===== config.mk =====
export PLATFORM = ihp-sg13g2
export DESIGN_NAME = tx_pulse_gen_flat
export DESIGN_NICKNAME = d
export VERILOG_FILES = /design/src/rtl/ultra_pkg.sv /design/src/rtl/tx_pulse_gen_if.sv /design/src/rtl/tx_pulse_gen_cnt.sv /design/src/rtl/tx_pulse_gen.sv /design/src/flat_wrapper.sv
export SDC_FILE = /design/constraint.sdc
export NUM_CORES = 1
export LEC_CHECK = 0
export BUFFER_PORTS_ARGS = -buffer_cell sg13g2_buf_2
export CAP_MARGIN = 20
export CELL_PAD_IN_SITES_DETAIL_PLACEMENT = 1
export CELL_PAD_IN_SITES_GLOBAL_PLACEMENT = 1
export CORE_MARGIN = 25
export CORE_UTILIZATION = 37
export DETAILED_ROUTE_END_ITERATION = 7
export PLACE_DENSITY_LB_ADDON = 0.2
export SLEW_MARGIN = 20
export SYNTH_ARGS = -nofsm -noshare
export SYNTH_HDL_FRONTEND = slang
export SYNTH_HIERARCHICAL = 1
export SYNTH_SLANG_ARGS = --single-unit

===== constraint.sdc =====
create_clock -name clk -period 1.9 [get_ports clk]
set_input_delay 0.095 -clock clk [delete_from_list [all_inputs] [get_ports clk]]
set_output_delay 0.095 -clock clk [all_outputs]
set_load 0.05 [all_outputs]

===== src/rtl/ultra_pkg.sv =====
// Shared types and constants for the transmit pulse generator channel.
package ultra_pkg;

  localparam int unsigned CFG_W_DEFAULT = 8;

  // A half-period of zero would give a zero-width pulse; it runs as one cycle instead.
  localparam int unsigned HALF_MIN = 1;

  typedef enum logic [2:0] {
    ST_IDLE,
    ST_DELAY,
    ST_POS,
    ST_NEG,
    ST_DAMP,
    ST_DONE
  } tx_state_t;

endpackage


===== src/rtl/tx_pulse_gen_if.sv =====
// Control/config and pulser-drive bundle between a channel controller and one tx_pulse_gen.
interface tx_pulse_gen_if #(
  parameter int unsigned CFG_W = ultra_pkg::CFG_W_DEFAULT
);
  logic             start;
  logic             abort;
  logic [CFG_W-1:0] delay;
  logic [CFG_W-1:0] num_cycles;
  logic [CFG_W-1:0] half_period;
  logic [CFG_W-1:0] damp_cycles;
  logic             tx_pos;
  logic             tx_neg;
  logic             damp;
  logic             rx_trig;
  logic             busy;
  logic             done;

  modport master (
    output start, abort, delay, num_cycles, half_period, damp_cycles,
    input  tx_pos, tx_neg, damp, rx_trig, busy, done
  );

  modport slave (
    input  start, abort, delay, num_cycles, half_period, damp_cycles,
    output tx_pos, tx_neg, damp, rx_trig, busy, done
  );
endinterface


===== src/rtl/tx_pulse_gen_cnt.sv =====
// Loadable down-counter that stops at zero; load wins over enable.
module cfg_down_counter #(
  parameter int unsigned CFG_W = 8
) (
  input  logic             clk,
  input  logic             reset,
  input  logic             load,
  input  logic [CFG_W-1:0] load_val,
  input  logic             en,
  output logic             zero,
  output logic             last
);
  logic [CFG_W-1:0] count;

  always_ff @(posedge clk or negedge reset) begin
    if (!reset) begin
      count <= '0;
    end else if (load) begin
      count <= load_val;
    end else if (en && (count != '0)) begin
      count <= count - CFG_W'(1);
    end
  end

  assign zero = (count == '0);
  assign last = (count == CFG_W'(1));
endmodule


===== src/rtl/tx_pulse_gen.sv =====
// Per-element transmit sequencer: fire delay, bipolar burst, damping, with rx time-zero marker.
module tx_pulse_gen
  import ultra_pkg::*;
#(
  parameter int unsigned CFG_W = CFG_W_DEFAULT
) (
  input logic           clk,
  input logic           reset,
  tx_pulse_gen_if.slave bus
);
  tx_state_t state, state_nx;

  logic [CFG_W-1:0] half_q;
  logic [CFG_W-1:0] half_in;
  logic [CFG_W-1:0] half_load_val;
  logic             accept;
  logic             pos_armed;

  logic dly_en, dly_zero, dly_last;
  logic half_load, half_en, half_zero, half_last;
  logic cyc_en, cyc_zero, cyc_last;
  logic dmp_en, dmp_zero, dmp_last;
  logic unused_flags;

  logic tx_pos_q, tx_neg_q, damp_q, rx_trig_q, busy_q, done_q;

  assign half_in = (bus.half_period == '0) ? CFG_W'(HALF_MIN) : bus.half_period;
  assign accept  = (state == ST_IDLE) && bus.start && !bus.abort;

  cfg_down_counter #(.CFG_W(CFG_W)) u_dly_cnt (
    .clk(clk), .reset(reset), .load(accept), .load_val(bus.delay),
    .en(dly_en), .zero(dly_zero), .last(dly_last)
  );

  cfg_down_counter #(.CFG_W(CFG_W)) u_half_cnt (
    .clk(clk), .reset(reset), .load(half_load), .load_val(half_load_val),
    .en(half_en), .zero(half_zero), .last(half_last)
  );

  cfg_down_counter #(.CFG_W(CFG_W)) u_cyc_cnt (
    .clk(clk), .reset(reset), .load(accept), .load_val(bus.num_cycles),
    .en(cyc_en), .zero(cyc_zero), .last(cyc_last)
  );

  cfg_down_counter #(.CFG_W(CFG_W)) u_dmp_cnt (
    .clk(clk), .reset(reset), .load(accept), .load_val(bus.damp_cycles),
    .en(dmp_en), .zero(dmp_zero), .last(dmp_last)
  );

  assign unused_flags = &{1'b0, dly_zero, half_zero};

  always_ff @(posedge clk or negedge reset) begin
    if (!reset) begin
      state  <= ST_IDLE;
      half_q <= '0;
    end else begin
      state <= state_nx;
      if (accept) half_q <= half_in;
    end
  end

  always_comb begin
    state_nx = state;
    case (state)
      ST_IDLE:  if (accept) state_nx = (bus.delay != '0) ? ST_DELAY : ST_POS;
      ST_DELAY: if (dly_last) state_nx = ST_POS;
      // With N=0 the single POS cycle carries only rx_trig, then the burst is skipped.
      ST_POS: begin
        if (cyc_zero)       state_nx = dmp_zero ? ST_DONE : ST_DAMP;
        else if (half_last) state_nx = ST_NEG;
      end
      ST_NEG: begin
        if (half_last) begin
          if (cyc_last) state_nx = dmp_zero ? ST_DONE : ST_DAMP;
          else          state_nx = ST_POS;
        end
      end
      ST_DAMP:  if (dmp_last) state_nx = ST_DONE;
      ST_DONE:  state_nx = ST_IDLE;
      default:  state_nx = ST_IDLE;
    endcase
    if ((state != ST_IDLE) && bus.abort) state_nx = ST_IDLE;
  end

  always_comb begin
    dly_en        = (state == ST_DELAY);
    half_en       = (state == ST_POS) || (state == ST_NEG);
    half_load     = ((state_nx == ST_POS) && (state != ST_POS)) ||
                    ((state_nx == ST_NEG) && (state != ST_NEG));
    half_load_val = (state == ST_IDLE) ? half_in : half_q;
    cyc_en        = (state == ST_NEG) && half_last;
    dmp_en        = (state == ST_DAMP);
    // Cycle counter is loaded on the accept edge, so from IDLE look at the input directly.
    pos_armed     = (state == ST_IDLE) ? (bus.num_cycles != '0) : !cyc_zero;
  end

  always_ff @(posedge clk or negedge reset) begin
    if (!reset) begin
      tx_pos_q  <= 1'b0;
      tx_neg_q  <= 1'b0;
      damp_q    <= 1'b0;
      rx_trig_q <= 1'b0;
      busy_q    <= 1'b0;
      done_q    <= 1'b0;
    end else begin
      tx_pos_q  <= (state_nx == ST_POS) && pos_armed;
      tx_neg_q  <= (state_nx == ST_NEG);
      damp_q    <= (state_nx == ST_DAMP);
      rx_trig_q <= (state_nx == ST_POS) && ((state == ST_IDLE) || (state == ST_DELAY));
      busy_q    <= (state_nx != ST_IDLE);
      done_q    <= (state_nx == ST_DONE);
    end
  end

  assign bus.tx_pos  = tx_pos_q;
  assign bus.tx_neg  = tx_neg_q;
  assign bus.damp    = damp_q;
  assign bus.rx_trig = rx_trig_q;
  assign bus.busy    = busy_q;
  assign bus.done    = done_q;
endmodule

===== src/flat_wrapper.sv =====
// flat-port wrapper written by rule: the top's interface ports become plain ports
module tx_pulse_gen_flat import ultra_pkg::*;
#(
  parameter int unsigned CFG_W = CFG_W_DEFAULT
)
  (clk, reset, bus_start, bus_abort, bus_delay, bus_num_cycles, bus_half_period, bus_damp_cycles, bus_tx_pos, bus_tx_neg, bus_damp, bus_rx_trig, bus_busy, bus_done);
  tx_pulse_gen_if #(.CFG_W(CFG_W)) bus_i ();
  input logic clk;
  input logic reset;
  input wire logic [$bits(bus_i.start)-1:0] bus_start;
  input wire logic [$bits(bus_i.abort)-1:0] bus_abort;
  input wire logic [$bits(bus_i.delay)-1:0] bus_delay;
  input wire logic [$bits(bus_i.num_cycles)-1:0] bus_num_cycles;
  input wire logic [$bits(bus_i.half_period)-1:0] bus_half_period;
  input wire logic [$bits(bus_i.damp_cycles)-1:0] bus_damp_cycles;
  output wire logic [$bits(bus_i.tx_pos)-1:0] bus_tx_pos;
  output wire logic [$bits(bus_i.tx_neg)-1:0] bus_tx_neg;
  output wire logic [$bits(bus_i.damp)-1:0] bus_damp;
  output wire logic [$bits(bus_i.rx_trig)-1:0] bus_rx_trig;
  output wire logic [$bits(bus_i.busy)-1:0] bus_busy;
  output wire logic [$bits(bus_i.done)-1:0] bus_done;
  assign bus_i.start = bus_start;
  assign bus_i.abort = bus_abort;
  assign bus_i.delay = bus_delay;
  assign bus_i.num_cycles = bus_num_cycles;
  assign bus_i.half_period = bus_half_period;
  assign bus_i.damp_cycles = bus_damp_cycles;
  assign bus_tx_pos = bus_i.tx_pos;
  assign bus_tx_neg = bus_i.tx_neg;
  assign bus_damp = bus_i.damp;
  assign bus_rx_trig = bus_i.rx_trig;
  assign bus_busy = bus_i.busy;
  assign bus_done = bus_i.done;
  tx_pulse_gen #(.CFG_W(CFG_W)) u_core (.clk(clk), .reset(reset), .bus(bus_i));
endmodule

===== ihp-sg13g2_excerpts/config.mk =====
# Excerpt of ihp-sg13g2/config.mk
# A value set with ?= is a default, which the design's own settings replace.
export DONT_USE_CELLS += \
sg13g2_lgcp_1 \
sg13g2_sighold \
sg13g2_slgcp_1 \
sg13g2_dfrbp_2
export MIN_ROUTING_LAYER    ?= Metal2
export MAX_ROUTING_LAYER    ?= Metal5

===== ihp-sg13g2_excerpts/tech.lef =====
# Excerpt of ihp-sg13g2/lef/sg13g2_tech.lef
LAYER Metal2
  TYPE ROUTING ;
  DIRECTION VERTICAL ;
  PITCH 0.48 ;
  WIDTH 0.20 ;
END Metal2
LAYER Metal3
  TYPE ROUTING ;
  DIRECTION HORIZONTAL ;
  PITCH 0.42 ;
  WIDTH 0.20 ;
END Metal3
LAYER Metal4
  TYPE ROUTING ;
  DIRECTION VERTICAL ;
  PITCH 0.48 ;
  WIDTH 0.20 ;
END Metal4
LAYER Metal5
  TYPE ROUTING ;
  DIRECTION HORIZONTAL ;
  PITCH 0.42 ;
  WIDTH 0.20 ;
END Metal5
# Excerpt of ihp-sg13g2/lef/sg13g2_stdcell.lef
SITE CoreSite
  CLASS CORE ;
  SIZE 0.48 BY 3.78 ;
END CoreSite

===== ihp-sg13g2_excerpts/setRC.tcl =====
# Excerpt of ihp-sg13g2/setRC.tcl
# kohm/um and pF/um, for estimates until the routed wires are extracted.
set_layer_rc -layer Metal2 -resistance 2.53519E-03 -capacitance 1.69121E-04
set_layer_rc -layer Metal3 -resistance 1.54329E-03 -capacitance 1.82832E-04
set_layer_rc -layer Metal4 -resistance 6.31424E-04 -capacitance 1.66454E-04
set_layer_rc -layer Metal5 -resistance 6.84051E-04 -capacitance 8.57431E-05
set_wire_rc -signal -resistance 2.07259E-03 -capacitance 1.73072E-04
set_wire_rc -clock -resistance 2.48603E-03 -capacitance 1.44812E-04

===== ihp-sg13g2_excerpts/cells.lib =====
/* Parts of the Liberty data used for synthesis and timing (excerpt, values as in the source). It
   holds, for a selection of cell families, the type with the most instances after synthesis (run
   1). It also covers part of the worst setup path after synthesis (run 1). Some of that path's arcs
   have their delay table, with only the index points near the path's slews and loads. Where several
   tables fit an arc's edges, the slowest sets its delay; tables that set no delay on this path are
   left out. Other cells, attributes and tables are omitted. */
/* ihp-sg13g2/lib/sg13g2_stdcell_typ_1p20V_25C.lib */
library (sg13g2_stdcell_typ_1p20V_25C) {
  delay_model : table_lookup;
  capacitive_load_unit (1,pf);
  leakage_power_unit : "1pW";
  time_unit : "1ns";
  voltage_unit : "1V";
  nom_temperature : 25;
  nom_voltage : 1.2;
  operating_conditions (sg13g2_stdcell_typ_1p20V_25C) {
    process : 1;
    temperature : 25;
    voltage : 1.2;
  }
  lu_table_template (TIMING_DELAY_7x7ds1) {
    variable_1 : input_net_transition;
    variable_2 : total_output_net_capacitance;
  }
  cell (sg13g2_a221oi_1) {
    area : 14.5152;
    pin (Y) {
      direction : "output";
      function : "!((A1*A2)+(B1*B2)+C1)";
      max_capacitance : 0.3;
      timing () {
        related_pin : "A1";
        timing_sense : negative_unate;
        timing_type : combinational;
        when : "(A2 * !B1 * !B2 * !C1)";
        cell_fall (TIMING_DELAY_7x7ds1) {
          index_1 ("0.174, 0.3294");
          index_2 ("0.001, 0.0234");
          values ( \
            "0.111719, 0.232021", \
            "0.147314, 0.294523" \
          );
        }
      }
    }
    pin (A1) {
      direction : "input";
      capacitance : 0.00296655;
      rise_capacitance : 0.00294125;
      fall_capacitance : 0.00299185;
    }
    pin (A2) {
      direction : "input";
      capacitance : 0.00300247;
      rise_capacitance : 0.00305076;
      fall_capacitance : 0.00295419;
    }
    pin (B1) {
      direction : "input";
      capacitance : 0.00292453;
      rise_capacitance : 0.00291621;
      fall_capacitance : 0.00293285;
    }
    pin (B2) {
      direction : "input";
      capacitance : 0.00302059;
      rise_capacitance : 0.00308525;
      fall_capacitance : 0.00295594;
    }
    pin (C1) {
      direction : "input";
      capacitance : 0.0028559;
      rise_capacitance : 0.00293337;
      fall_capacitance : 0.00277843;
    }
  }
  cell (sg13g2_buf_4) {
    area : 14.5152;
    pin (X) {
      direction : "output";
      function : "A";
      max_capacitance : 1.2;
      timing () {
        related_pin : "A";
        timing_sense : positive_unate;
        timing_type : combinational;
        cell_fall (TIMING_DELAY_7x7ds1) {
          index_1 ("0.0186, 0.0966");
          index_2 ("0.001, 0.0936, 0.156");
          values ( \
            "0.0624446, 0.126646, 0.162059", \
            "0.0998451, 0.165055, 0.200625" \
          );
        }
      }
    }
    pin (A) {
      direction : "input";
      capacitance : 0.00370215;
      rise_capacitance : 0.0038592;
      fall_capacitance : 0.00354511;
    }
  }
  cell (sg13g2_dfrbpq_1) {
    area : 48.9888;
    cell_leakage_power : 510.516;
    pin (Q) {
      direction : "output";
      function : "IQ";
      max_capacitance : 0.3;
      timing () {
        related_pin : "CLK";
        timing_sense : non_unate;
        timing_type : rising_edge;
        cell_fall (TIMING_DELAY_7x7ds1) {
          index_1 ("0.0186, 0.0966");
          index_2 ("0.001, 0.0234, 0.039");
          values ( \
            "0.154285, 0.209118, 0.243731", \
            "0.191894, 0.246853, 0.281603" \
          );
        }
      }
    }
    pin (CLK) {
      direction : "input";
      capacitance : 0.00276968;
      rise_capacitance : 0.00296935;
      fall_capacitance : 0.00253673;
    }
    pin (D) {
      direction : "input";
      capacitance : 0.00141962;
      rise_capacitance : 0.00140953;
      fall_capacitance : 0.00142972;
    }
    pin (RESET_B) {
      direction : "input";
      capacitance : 0.00508666;
      rise_capacitance : 0.00509659;
      fall_capacitance : 0.00507838;
    }
    ff (IQ,IQN) {
      clear : "RESET_B'";
      clocked_on : "CLK";
      next_state : "D";
    }
  }
  cell (sg13g2_inv_1) {
    area : 5.4432;
    cell_leakage_power : 63.0032;
    pin (Y) {
      direction : "output";
      function : "!(A)";
      max_capacitance : 0.3;
    }
    pin (A) {
      direction : "input";
      capacitance : 0.00286745;
      rise_capacitance : 0.0029192;
      fall_capacitance : 0.00281571;
    }
  }
  cell (sg13g2_inv_2) {
    area : 7.2576;
    pin (Y) {
      direction : "output";
      function : "!(A)";
      max_capacitance : 0.6;
      timing () {
        related_pin : "A";
        timing_sense : negative_unate;
        timing_type : combinational;
        cell_rise (TIMING_DELAY_7x7ds1) {
          index_1 ("0.0186, 0.0966");
          index_2 ("0.078, 0.1296");
          values ( \
            "0.127549, 0.198992", \
            "0.171697, 0.243441" \
          );
        }
      }
    }
    pin (A) {
      direction : "input";
      capacitance : 0.00567488;
      rise_capacitance : 0.0057764;
      fall_capacitance : 0.00557335;
    }
  }
  cell (sg13g2_mux2_1) {
    area : 18.144;
    cell_leakage_power : 246.339;
    pin (X) {
      direction : "output";
      function : "(!S*A0)+(S*A1)";
      max_capacitance : 0.3;
    }
    pin (A0) {
      direction : "input";
      capacitance : 0.00278055;
      rise_capacitance : 0.00282301;
      fall_capacitance : 0.00273808;
    }
    pin (A1) {
      direction : "input";
      capacitance : 0.00288461;
      rise_capacitance : 0.0029269;
      fall_capacitance : 0.00284232;
    }
    pin (S) {
      direction : "input";
      capacitance : 0.00505031;
      rise_capacitance : 0.00509659;
      fall_capacitance : 0.00500403;
    }
  }
  cell (sg13g2_nand3b_1) {
    area : 12.7008;
    pin (Y) {
      direction : "output";
      function : "!(!A_N*B*C)";
      max_capacitance : 0.3;
      timing () {
        related_pin : "C";
        timing_sense : negative_unate;
        timing_type : combinational;
        cell_fall (TIMING_DELAY_7x7ds1) {
          index_1 ("0.174, 0.3294");
          index_2 ("0.001, 0.0234");
          values ( \
            "0.10193, 0.253028", \
            "0.125252, 0.297875" \
          );
        }
      }
    }
    pin (A_N) {
      direction : "input";
      capacitance : 0.00222256;
      rise_capacitance : 0.00225252;
      fall_capacitance : 0.00219259;
    }
    pin (B) {
      direction : "input";
      capacitance : 0.00297309;
      rise_capacitance : 0.00307879;
      fall_capacitance : 0.00286738;
    }
    pin (C) {
      direction : "input";
      capacitance : 0.00298984;
      rise_capacitance : 0.00311115;
      fall_capacitance : 0.00286853;
    }
  }
  cell (sg13g2_nor3_2) {
    area : 16.3296;
    pin (Y) {
      direction : "output";
      function : "!(A+B+C)";
      max_capacitance : 0.6;
      timing () {
        related_pin : "B";
        timing_sense : negative_unate;
        timing_type : combinational;
        cell_rise (TIMING_DELAY_7x7ds1) {
          index_1 ("0.0186, 0.0966");
          index_2 ("0.001, 0.0468");
          values ( \
            "0.0646975, 0.269395", \
            "0.0892436, 0.298488" \
          );
        }
      }
    }
    pin (A) {
      direction : "input";
      capacitance : 0.00575969;
      rise_capacitance : 0.00569391;
      fall_capacitance : 0.00582547;
    }
    pin (B) {
      direction : "input";
      capacitance : 0.0057518;
      rise_capacitance : 0.00575015;
      fall_capacitance : 0.00575344;
    }
    pin (C) {
      direction : "input";
      capacitance : 0.00557185;
      rise_capacitance : 0.00574315;
      fall_capacitance : 0.00540054;
    }
  }
}

## After elaboration in Yosys (flattened, before gate mapping)

Index checks and enable logic that the tools add are counted.

| operators by class | value |
|---|---|
| add/subtract/negate cells | 4 |
| muxes and demuxes | 22 |
| equality and inequality tests | 14 |
| reduce and logical (&&, ||, !) cells | 33 |

Operators with widths:

| kind | count |
|---|---|
| two-way mux 8 bit | 10 |
| nonzero test 8 bit | 6 |
| equality test 8 x 1 -> 1 bit (second input constant) | 4 |
| subtractor 8 x 1 -> 8 bit (second input constant) | 4 |
| logical NOT 8 bit | 3 |
| two-way mux 3 bit | 8 |
| case mux 3 bit (5 select lines) | 1 |
| equality test 3 x 2 -> 1 bit (second input constant) | 4 |
| logical AND 1 bit | 12 |
| equality test 3 bit (second input constant) | 3 |
| nonzero test 2 bit | 4 |
| != test 3 x 2 -> 1 bit (second input constant) | 2 |
| nonzero test 3 bit | 2 |
| equality test 3 x 1 -> 1 bit (second input constant) | 1 |
| logical NOT 3 bit | 1 |
| logical OR 1 bit | 3 |
| logical NOT 1 bit | 2 |
| two-way mux 1 bit | 2 |
| two-way mux 2 bit | 1 |

| word-level totals | value |
|---|---|
| logic and storage cells | 85 |
| output and inout port bits | 6 |
| register bits after elaboration | 49 |

## Depth between registers and ports, before layout

Gate-level depths: netlist (run 1).

| depth | value |
|---|---|
| word-level depth | 10 |
| gate-level depth with buffers | 11 |
| depth with buffers taken out | 11 |

## By module

The synthesis (run 1) kept the hierarchy.

By module, submodules not included:

| module | sequential area each (µm²) | area each (µm²) | cells an instance | times used |
|---|---|---|---|---|
| cfg_down_counter | 391.9 | 861.7 | 56 | 4 |
| tx_pulse_gen | 832.8 | 1,740.0 | 95 | 1 |

## Worst setup path before layout (run 1)

No wires, ideal clock.

| timing path | value |
|---|---|
| path type | reg2reg |
| start point | register u_core.state[2] |
| end point | register u_core.u_half_cnt.count[5] |
| path slack | 107 ps |
| period minus slack after synthesis | 1,793 ps |
| stages on the path, launching flop included | 11 |
| required time | 1,778 ps |
| buffers on the path | 3 |
| arrival | 1,671 ps |
| library setup time | 122 ps |
| cells stage by stage | dfrbpq_1 buf_8 nor3_2 nand3b_1 buf_4 inv_2 a221oi_1 xnor2_1 a21oi_1 buf_1 mux2_1 |

| on the way | value |
|---|---|
| longest elaborated chain between the ends | 10 |
| elaborated cells on any way between the ends | 29 |
| classes of those cells | 8 x eq/ne; 10 x mux; 11 x reduce/logical |

Ends and longest elaborated chain:

| element | line | source |
|---|---|---|
| start, declared | tx_pulse_gen.sv:11 | `tx_state_t state, state_nx;` |
| start signal, assigned | tx_pulse_gen.sv:57 | `state <= state_nx;` |
| logical NOT 3 bit (*) | tx_pulse_gen.sv:28 | `assign accept = (state == ST_IDLE) && bus.start && !bus.abort;` |
| logical AND 1 bit (*) (2 in series) | tx_pulse_gen.sv:28 |  |
| named net u_core.accept | tx_pulse_gen.sv:16 | `logic accept;` |
| two-way mux 3 bit (*) | tx_pulse_gen.sv:65 | `ST_IDLE: if (accept) state_nx = (bus.delay != '0) ? ST_DELAY : ST_POS;` |
| case mux 3 bit (5 select lines) (*) | tx_pulse_gen.sv:64 | `case (state)` |
| two-way mux 3 bit (*) | tx_pulse_gen.sv:82 | `if ((state != ST_IDLE) && bus.abort) state_nx = ST_IDLE;` |
| equality test 3 x 2 -> 1 bit (on tied branches) | tx_pulse_gen.sv:88, tx_pulse_gen.sv:89 |  |
| logical AND 1 bit (on tied branches) | tx_pulse_gen.sv:88, tx_pulse_gen.sv:89 |  |
| logical OR 1 bit (*) | tx_pulse_gen.sv:88 | `half_load = ((state_nx == ST_POS) && (state != ST_POS)) \|\|` |
| named net u_core.half_load | tx_pulse_gen.sv:20 | `logic half_load, half_en, half_zero, half_last;` |
| two-way mux 8 bit / nonzero test 2 bit (equally long branches) | -- |  |
| end signal, assigned | tx_pulse_gen_cnt.sv:19 | `count <= load_val;` |
| end signal, assigned | tx_pulse_gen_cnt.sv:21 | `count <= count - CFG_W'(1);` |
| end, declared | tx_pulse_gen_cnt.sv:13 | `logic [CFG_W-1:0] count;` |

The timed path passes the listed nets; every way through them passes the cells marked *.
A chain may end at the register's enable or synchronous reset.

## Worst setup path in the final report (run 1)

| timing path | value |
|---|---|
| start point | register u_core.u_half_cnt.count[3] |
| end point | register u_core.u_half_cnt.count[1] |

| on the way | value |
|---|---|
| longest elaborated chain between the ends | 9 |
| elaborated cells on any way between the ends | 15 |
| classes of those cells | 3 x eq/ne; 6 x mux; 6 x reduce/logical |

Ends and longest elaborated chain:

| element | line | source |
|---|---|---|
| equality test 8 x 1 -> 1 bit (*) | tx_pulse_gen_cnt.sv:26 | `assign last = (count == CFG_W'(1));` |
| named net u_core.half_last | tx_pulse_gen.sv:20 |  |
| two-way mux 3 bit | tx_pulse_gen.sv:70 | `else if (half_last) state_nx = ST_NEG;` |
| two-way mux 3 bit | tx_pulse_gen.sv:69 | `if (cyc_zero) state_nx = dmp_zero ? ST_DONE : ST_DAMP;` |
| case mux 3 bit (5 select lines) (*) | tx_pulse_gen.sv:64 |  |
| two-way mux 3 bit (*) | tx_pulse_gen.sv:82 |  |
| equality test 3 x 2 -> 1 bit (on tied branches) | tx_pulse_gen.sv:88, tx_pulse_gen.sv:89 |  |
| logical AND 1 bit (on tied branches) | tx_pulse_gen.sv:88, tx_pulse_gen.sv:89 |  |
| logical OR 1 bit (*) | tx_pulse_gen.sv:88 |  |
| named net u_core.half_load | tx_pulse_gen.sv:20 |  |
| two-way mux 8 bit / nonzero test 2 bit (equally long branches) | -- |  |

Marked as above.

## Use of the excerpt's cells after synthesis (run 1)

Instances and area:

| cell type | count | area (µm²) |
|---|---|---|
| dfrbpq_1 | 49 | 2,400.5 |
| mux2_1 | 39 | 707.6 |
| inv_1 | 34 | 185.1 |
| nor3_2 | 5 | 81.6 |
| nand3b_1 | 3 | 38.1 |
| buf_4 | 2 | 29.0 |
| a221oi_1 | 1 | 14.5 |
| inv_2 | 1 | 7.3 |
| other types (21) | 185 | 1,723.0 |
| total | 319 | 5,186.7 |

## Worst setup path after synthesis (run 1), arc by arc

No wires, ideal clock.

| start of the path | value |
|---|---|
| path type | reg2reg |
| clock arrival at the launching flip-flop | 0.0000 ns |

Arc by arc:

| cell type | timing arc | transitions | input transition (ns) | fanout | output load (pF) | arc delay (ns) |
|---|---|---|---|---|---|---|
| dfrbpq_1 | CLK -> Q | rise -> fall | 0.0000 | 1 | 0.0084 | 0.1635 |
| buf_8 | A -> X | fall -> fall | 0.0358 | 9 | 0.0296 | 0.0813 |
| nor3_2 | B -> Y | fall -> rise | 0.0272 | 9 | 0.0401 | 0.2427 |
| nand3b_1 | C -> Y | rise -> fall | 0.2816 | 1 | 0.0036 | 0.1369 |
| buf_4 | A -> X | fall -> fall | 0.0793 | 5 | 0.0200 | 0.1049 |
| inv_2 | A -> Y | fall -> rise | 0.0321 | 23 | 0.0860 | 0.1462 |
| a221oi_1 | A1 -> Y | rise -> fall | 0.1793 | 1 | 0.0051 | 0.1349 |
| xnor2_1 | B -> Y | fall -> fall | 0.1048 | 1 | 0.0030 | 0.1145 |
| a21oi_1 | A2 -> Y | fall -> rise | 0.0426 | 5 | 0.0164 | 0.1554 |
| buf_1 | A -> X | rise -> rise | 0.1745 | 10 | 0.0347 | 0.2025 |
| mux2_1 | S -> X | rise -> fall | 0.1501 | 1 | 0.0014 | 0.1880 |

| at the end point | value |
|---|---|
| arrival | 1.6710 ns |
| required time | 1.7782 ns |
| path slack | 0.1073 ns |

==> results.cfg, run 1 <==
[routing]
wl_metal4_um = 88
metal2_length_um = 5820
drt_first_pass_iters = 4
dr_wl_metal3_um = 4310
vias_per_cell = 6.26
wl_um = 10200
first_iter_violations = 108
drc_errors = 0
ant_nets = 0
post_drt_wl_per_cell_um = 25.8
via_count = 2478

[synthesis]
yosys_warnings = 8
syn_area_um2 = 5170
syn-num-nets = 353
synthCells = 317
syn_avg_cell_area_um2 = 16.3

[sta]
fmax_mhz = 572
max_slew_margin_pct = 88.9
worst_pin_slew_ns = 0.278
worst_slack_ns = 0.151
fin_crit_sh_pct = 92.0
slew_viol_final = 0
skew_ns = 0.00648
setup_tns_ns = 0
timing.final.crit_period_ns = 1.75
drv_fanout = 0
timing.hold.ws_ns = 0.0186
hold_violations = 0
finalSetupViolations = 0

[setup_path]
ff2ff_path_depth = 11
critical_path_arrival_ns = 1.87
path_max_fanout = 5
critPathRequiredTime_ns = 2.02
slowest_stage = nor3_1
start_kind = register
path_class = register to register
cp_cell_sequence = nor3_2, nand2_1, nor3_1, mux2_1, a221oi_1, xnor2_1, a21oi_1, buf_1, nor3_1, o21ai_1, nand2_1
cp-end-kind = register
max_stage_delay_ns = 0.23

[die]
ios = 42
tapCellCount = 0
start_util_pct = 38.7
design.core.area_um2 = 13300
die_y_um = 168
rows = 30
die_w_um = 168
die-area_um2 = 28300

[global_routing]
first_global_vias = 2656
grt_util_all_layers_pct = 5.06
antenna_found_initial = 0
grt_overflow = 0
grt_start_max_net_pins = 9
grt_pass1_wl_um = 16600

[finish]
syn_to_final_growth_pct = 13.3
drive_gt1_share_pct = 16.4
nets = 427
final_area_um2 = 5850
layout_common_cells = 49 x dfrbpq_1, 42 x buf_2, 41 x inv_1
n_antenna_cell = 0
final_common_cell = dfrbpq_1

[clocking]
clk_latency_ns = 0.24
clock-sinks = 49
clk_pin_slew_worst_paths_ns = 0.05
cts_tree = done
clock_path_buffers = 2
cts_buffers = 9
ctsHtreeMaxLevel = 3
hold_buffers = 0
cts_root_buf = buf_4

[power_and_ir_drop]
p_leak_nw = 456
ir_drop_mv = 4.87
total_power_w = 0.00373
pwr-share-clk_pct = 11.4
p_int_w = 0.00269
seq_power_share_pct = 59.6
p_per_area_nw_per_um2 = 637
p_comb_share_pct = 29.0
swShare_pct = 27.8
switching_power_w = 0.00104

[outcome]
status = completed

[place]
post_dp_cell_area_um2 = 5660
place_ws_ns = 0.173
gp_congestion = 0.481
portBuffers = 41
hpwl_um = 8260

[min_path]
hp-class = primary input to register
hold_depth = 3

[job]
max_cap_violations = 0
path summary, 6_finish.rpt:
path | slack [ns] | endpoint | start
worst min register to register | 0.32 | u_core/half_q[0] | u_core/half_q[0]
min in group asynchronous | 0.06 | u_core/bus.damp | reset
worst min-delay path | 0.02 | u_core/u_dmp_cnt/count[7] | bus_damp_cycles[7]
worst max register to register | 0.15 | u_core/u_half_cnt/count[1] | u_core/u_half_cnt/count[3]
worst max-delay path | 0.15 | u_core/u_half_cnt/count[1] | u_core/u_half_cnt/count[3]
max in group asynchronous | 1.30 | u_core/half_q[6] | reset
metrics by stage:
stage | utilization, % | instances
5_1_grt | 43.9 | 396
3_5_place_dp | 42.4 | 379
6_report | 43.9 | 396
3_3_place_gp | 42.4 | 379
2_1_floorplan | - | 317
4_1_cts | 43.7 | 395
critical path, delay by kind of cell, from the launching register on:
kind,cells,cell delay [ns]
compound gates,3,0.31
xor+xnor,1,0.12
buf+inv,1,0.12
flops,1,0.21
mux,1,0.22
simple gates,5,0.65
repair_timing:
action	CTS	global route
resized for setup	0	2
hold endpoints to repair	0	0
setup buffers	0	1
setup endpoints to repair	0	6
power by group through the flow:
stage	sequential, W	clock, W	combinational (W)
floorplan	0.00220	0	0.000812
global placement	0.00223	0	0.00105
detailed placement	0.00224	0	0.00108
CTS	0.00222	0.000438	0.00109
global route	0.00227	0.000473	0.00122
finish	0.00222	0.000426	0.00108
layout make-up:
cell class	count	area, um^2
clock buffer	9	131
inverter	35	192
timing repair buffer	70	584
fill	947	7480
clock inverter	7	38.1
multi-input combinational	226	2510
sequential	49	2400
sequential cells by signal, summed over array words and instances (netlist names):
| signal | count |
|---|---|
| u_core/bus.busy | 1 |
| u_core/bus.damp | 1 |
| u_core/bus.done | 1 |
| u_core/bus.rx_trig | 1 |
| u_core/bus.tx_neg | 1 |
| u_core/bus.tx_pos | 1 |
| u_core/half_q | 8 |
| u_core/state | 3 |
| u_core/u_cyc_cnt/count | 8 |
| u_core/u_dly_cnt/count | 8 |
| u_core/u_dmp_cnt/count | 8 |
| u_core/u_half_cnt/count | 8 |
metal layers:
metal	share of wire, %	vias to the layer above	GRT usage (%)
Metal2	57	1135	13.3
Metal1	-	1313	-
Metal5	0	-	0
Metal3	42	30	7.60
Metal4	0.86	0	0
No activity file was read; power rests on OpenSTA's default activity.
==> run 2, diff against run 1 <==
RECOVER_POWER = 25   (was default)
==> results.cfg, run 2 (synthesis results as in run 1) <==
[outcome]
status = completed

[power_and_ir_drop]
swShare_pct = 27.8
p_comb_share_pct = 29.0
p_leak_nw = 456
p_int_w = 0.00269
seq_power_share_pct = 59.6
pwr-share-clk_pct = 11.4
switching_power_w = 0.00104
ir_drop_mv = 4.87
total_power_w = 0.00373
p_per_area_nw_per_um2 = 638

[global_routing]
grt_pass1_wl_um = 16600
grt_overflow = 0
grt_start_max_net_pins = 9
first_global_vias = 2656
antenna_found_initial = 0
grt_util_all_layers_pct = 5.06

[sta]
slew_viol_final = 0
setup_tns_ns = 0
finalSetupViolations = 0
hold_violations = 0
fmax_mhz = 570
timing.final.crit_period_ns = 1.75
drv_fanout = 0
skew_ns = 0.00648
max_slew_margin_pct = 88.9
worst_pin_slew_ns = 0.278
worst_slack_ns = 0.146
timing.hold.ws_ns = 0.0185
fin_crit_sh_pct = 92.3

[routing]
drc_errors = 0
ant_nets = 0
post_drt_wl_per_cell_um = 25.8
via_count = 2476
first_iter_violations = 107
wl_um = 10200
vias_per_cell = 6.25
wl_metal4_um = 88
metal2_length_um = 5830
dr_wl_metal3_um = 4310
drt_first_pass_iters = 4

[finish]
layout_common_cells = 49 x dfrbpq_1, 41 x inv_1, 41 x buf_2
syn_to_final_growth_pct = 13.2
final_common_cell = dfrbpq_1
final_util_pct = 43.9
drive_gt1_share_pct = 16.2
nets = 427
n_antenna_cell = 0

[min_path]
hp-class = primary input to register
hold_depth = 3

[setup_path]
path_class = register to register
cp-end-kind = register
critPathRequiredTime_ns = 2.02
path_max_fanout = 5
ff2ff_path_depth = 11
start_kind = register
critical_path_arrival_ns = 1.88

[place]
place_ws_ns = 0.173
hpwl_um = 8260
portBuffers = 41
gp_congestion = 0.481

[job]
max_cap_violations = 0

[die]
ios = 42
die_y_um = 168
tapCellCount = 0
die_w_um = 168
design.core.area_um2 = 13300
rows = 30
die-area_um2 = 28300
start_util_pct = 38.7

[clocking]
clk_latency_ns = 0.24
clock-sinks = 49
clock_path_buffers = 2
cts_tree = done
ctsHtreeMaxLevel = 3
cts_root_buf = buf_4
clk_pin_slew_worst_paths_ns = 0.05
cts_buffers = 9
run 2: cell count changes in the layout (fill, tap and decap cells not counted):
cell	previous run	this run
buf_1	28	29
buf_2	42	41
run 2: per-layer routing:
metal / vias to the layer above / part of all wire [%] / track usage, %
Metal4: 0 / 0.86 / 0
Metal1: 1312 / - / -
Metal3: 30 / 42 / 7.60
Metal5: - / 0 / 0
Metal2: 1134 / 57 / 13.3
run 2: power groups by stage:
stage	logic (W)	clock network, W	registers, W
6_report	0.00108	0.000426	0.00222
5_1_grt	0.00122	0.000473	0.00227
4_1_cts	0.00109	0.000438	0.00222
3_5_place_dp	0.00108	0	0.00224
3_3_place_gp	0.00105	0	0.00223
2_1_floorplan	0.000812	0	0.00220
run 2: cell type report:
class	count	area, um^2
repair buffers	70	582
clock inverters	7	38.1
multi-input cells	226	2510
clock buffers	9	131
fillers	947	7490
flip-flops and latches	49	2400
inverters	35	192
run 2: timing repair:
item / 4_1_cts / 5_1_grt
setup buffers: 0 / 1
endpoints found under the hold margin: 0 / 0
hold buffers: 0 / 0
endpoints found under the setup margin: 0 / 6
gates resized for setup: 0 / 2
run 2: final timing paths:
check	start	endpoint	slack [ns]
setup reg to reg	u_core/u_half_cnt/count[3]	u_core/u_half_cnt/count[1]	0.15
max in group asynchronous	reset	u_core/half_q[6]	1.24
setup / recovery	u_core/u_half_cnt/count[3]	u_core/u_half_cnt/count[1]	0.15
min in group asynchronous	reset	u_core/bus.damp	0.12
hold / removal	bus_damp_cycles[7]	u_core/u_dmp_cnt/count[7]	0.02
hold reg to reg	u_core/half_q[0]	u_core/half_q[0]	0.32
run 2: per-stage QoR:
stage          area, um^2  std cells
4_1_cts              5830        395
3_3_place_gp         5660        379
5_1_grt              5850        396
2_1_floorplan        5170        317
3_5_place_dp         5660        379
6_report             5850        396
run 2: worst max-delay path, cell delays in order, from the launching register on:
cell and delay (ns):
dfrbpq_1 0.21, nor3_2 0.14, nand2_1 0.11, nor3_1 0.23
mux2_1 0.22, a221oi_1 0.15, xnor2_1 0.12, a21oi_1 0.09
buf_1 0.12, nor3_1 0.13, o21ai_1 0.07, nand2_1 0.04
==> run 3, diff against run 2 <==
BUFFER_PORTS_ARGS = -buffer_cell sg13g2_buf_4   (was -buffer_cell sg13g2_buf_2)
CAP_MARGIN = 30   (was 20)
==> results.cfg, run 3 (synthesis results as in run 1) <==
[routing]
wl_um = 10300
via_count = 2447
post_drt_wl_per_cell_um = 26.2
ant_nets = 0
vias_per_cell = 6.21
drt_first_pass_iters = 4
first_iter_violations = 99
drc_errors = 0

[global_routing]
antenna_found_initial = 0
grt_util_metal2_pct = 13.1
grt_pass1_wl_um = 16800
grt_util_all_layers_pct = 5.12
grt_overflow = 0
first_global_vias = 2689
grt_start_max_net_pins = 9
grt.metal3_usage_pct = 7.95
top_usage_layer = Metal2
use_metal4_pct = 0

[clocking]
cts_tree = done
clk_latency_ns = 0.24
clk_pin_slew_worst_paths_ns = 0.06
cts_root_buf = buf_4
clock-sinks = 49
cts_buffers = 9
ctsHtreeMaxLevel = 3
clock_path_buffers = 2

[power_and_ir_drop]
p_per_area_nw_per_um2 = 618
p_leak_nw = 450
ir_drop_mv = 6.91

[die]
die_y_um = 168
tapCellCount = 0
design.core.area_um2 = 13300
start_util_pct = 38.7
die_w_um = 168
ios = 42
rows = 30
die-area_um2 = 28300

[setup_path]
start_kind = register
path_class = register to register
path_max_fanout = 8
ff2ff_path_depth = 11
worstReg2RegEnd = u_core/u_half_cnt/count[1]
r2r-start = u_core/u_half_cnt/count[3]
cp-end-kind = register
critPathRequiredTime_ns = 2.02
r2r_setup_slack_ns = 0.19
critical_path_arrival_ns = 1.83

[sta]
fmax_mhz = 584
finalSetupViolations = 0
rsz0062_at_grt = no
slew_viol_final = 0
worst_slack_ns = 0.186
timing.final.crit_period_ns = 1.71
max_slew_margin_pct = 89.3
hold_violations = 0
timing.hold.ws_ns = 0.0282
worst_pin_slew_ns = 0.267
skew_ns = 0.0125
drv_fanout = 0
fin_crit_sh_pct = 90.2
setup_tns_ns = 0

[place]
gp_congestion = 0.482
hpwl_um = 8260
place_ws_ns = 0.133
dp.cells = 376
portBuffers = 41

[min_path]
holdPathEnd = u_core/u_cyc_cnt/count[3]
hp-class = primary input to register
hold_depth = 3
holdCritStartpoint = bus_num_cycles[3]

[outcome]
status = completed

[finish]
syn_to_final_growth_pct = 18.1
n_antenna_cell = 0
final.fill_count = 925
layout_common_cells = 49 x buf_4, 49 x dfrbpq_1, 41 x inv_1
nets = 425
drive_gt1_share_pct = 17.5
finalNonFillerCells = 394

[job]
max_cap_violations = 0
[run 3: layout make-up]
type	count	area [um^2]	share of cell area, %
flip-flops and latches	49	2400	39.4
inverters	35	192	3.15
clock buffers	9	131	2.14
repair buffers	68	811	13.3
clock inverters	7	38.1	0.625
multi-input cells	226	2530	41.4
[run 3: stage by stage]
| stage | power [W] | cell area [um^2] | utilization, % |
|---|---|---|---|
| after floorplan | 0.00302 | 5170 | - |
| after global placement | 0.00330 | 5880 | 44.1 |
| after detailed placement | 0.00335 | 5880 | 44.1 |
| after CTS | 0.00378 | 6050 | 45.3 |
| after global routing | 0.00401 | 6100 | 45.7 |
| final | 0.00377 | 6100 | 45.7 |
[run 3: report_power, final]
part | internal (W) | switching (W)
clock network | 0.000186 | 0.000242
logic | 0.000544 | 0.000564
registers | 0.00199 | 0.000245
[run 3: worst max-delay path, cell delays in order (launching register included)]
cell and delay (ns):
dfrbpq_1 0.23, nor3_2 0.16, nand2_1 0.12, nor3_2 0.15
mux2_1 0.21, a221oi_1 0.16, xnor2_1 0.14, a21oi_2 0.11
buf_8 0.11, nor3_1 0.11, o21ai_1 0.07, nand2_1 0.04
[run 3: worst max path at each step]
stage,startpoint,to,cells after the start
floorplan,u_core/state[2],u_core/u_half_cnt/count[5],10
global placement,u_core/u_half_cnt/count[3],u_core/u_half_cnt/count[1],11
detailed placement,u_core/u_half_cnt/count[3],u_core/u_half_cnt/count[1],11
CTS,u_core/u_half_cnt/count[3],u_core/u_half_cnt/count[1],11
global route,u_core/u_cyc_cnt/count[5],u_core/u_half_cnt/count[1],13
finish,u_core/u_half_cnt/count[3],u_core/u_half_cnt/count[1],11
[run 3: layer usage]
layer	routed length (um)	share of wire (%)
Metal2	5930	58
Metal3	4370	42
Metal4	7	0.068
Metal5	0	0
[run 3: what timing repair did]
action                                  CTS  global route
endpoints found under the hold margin     0             1
setup buffers                             0             1
endpoints found under the setup margin    0             8
hold buffers                              0             1
gates resized for setup                   0             7
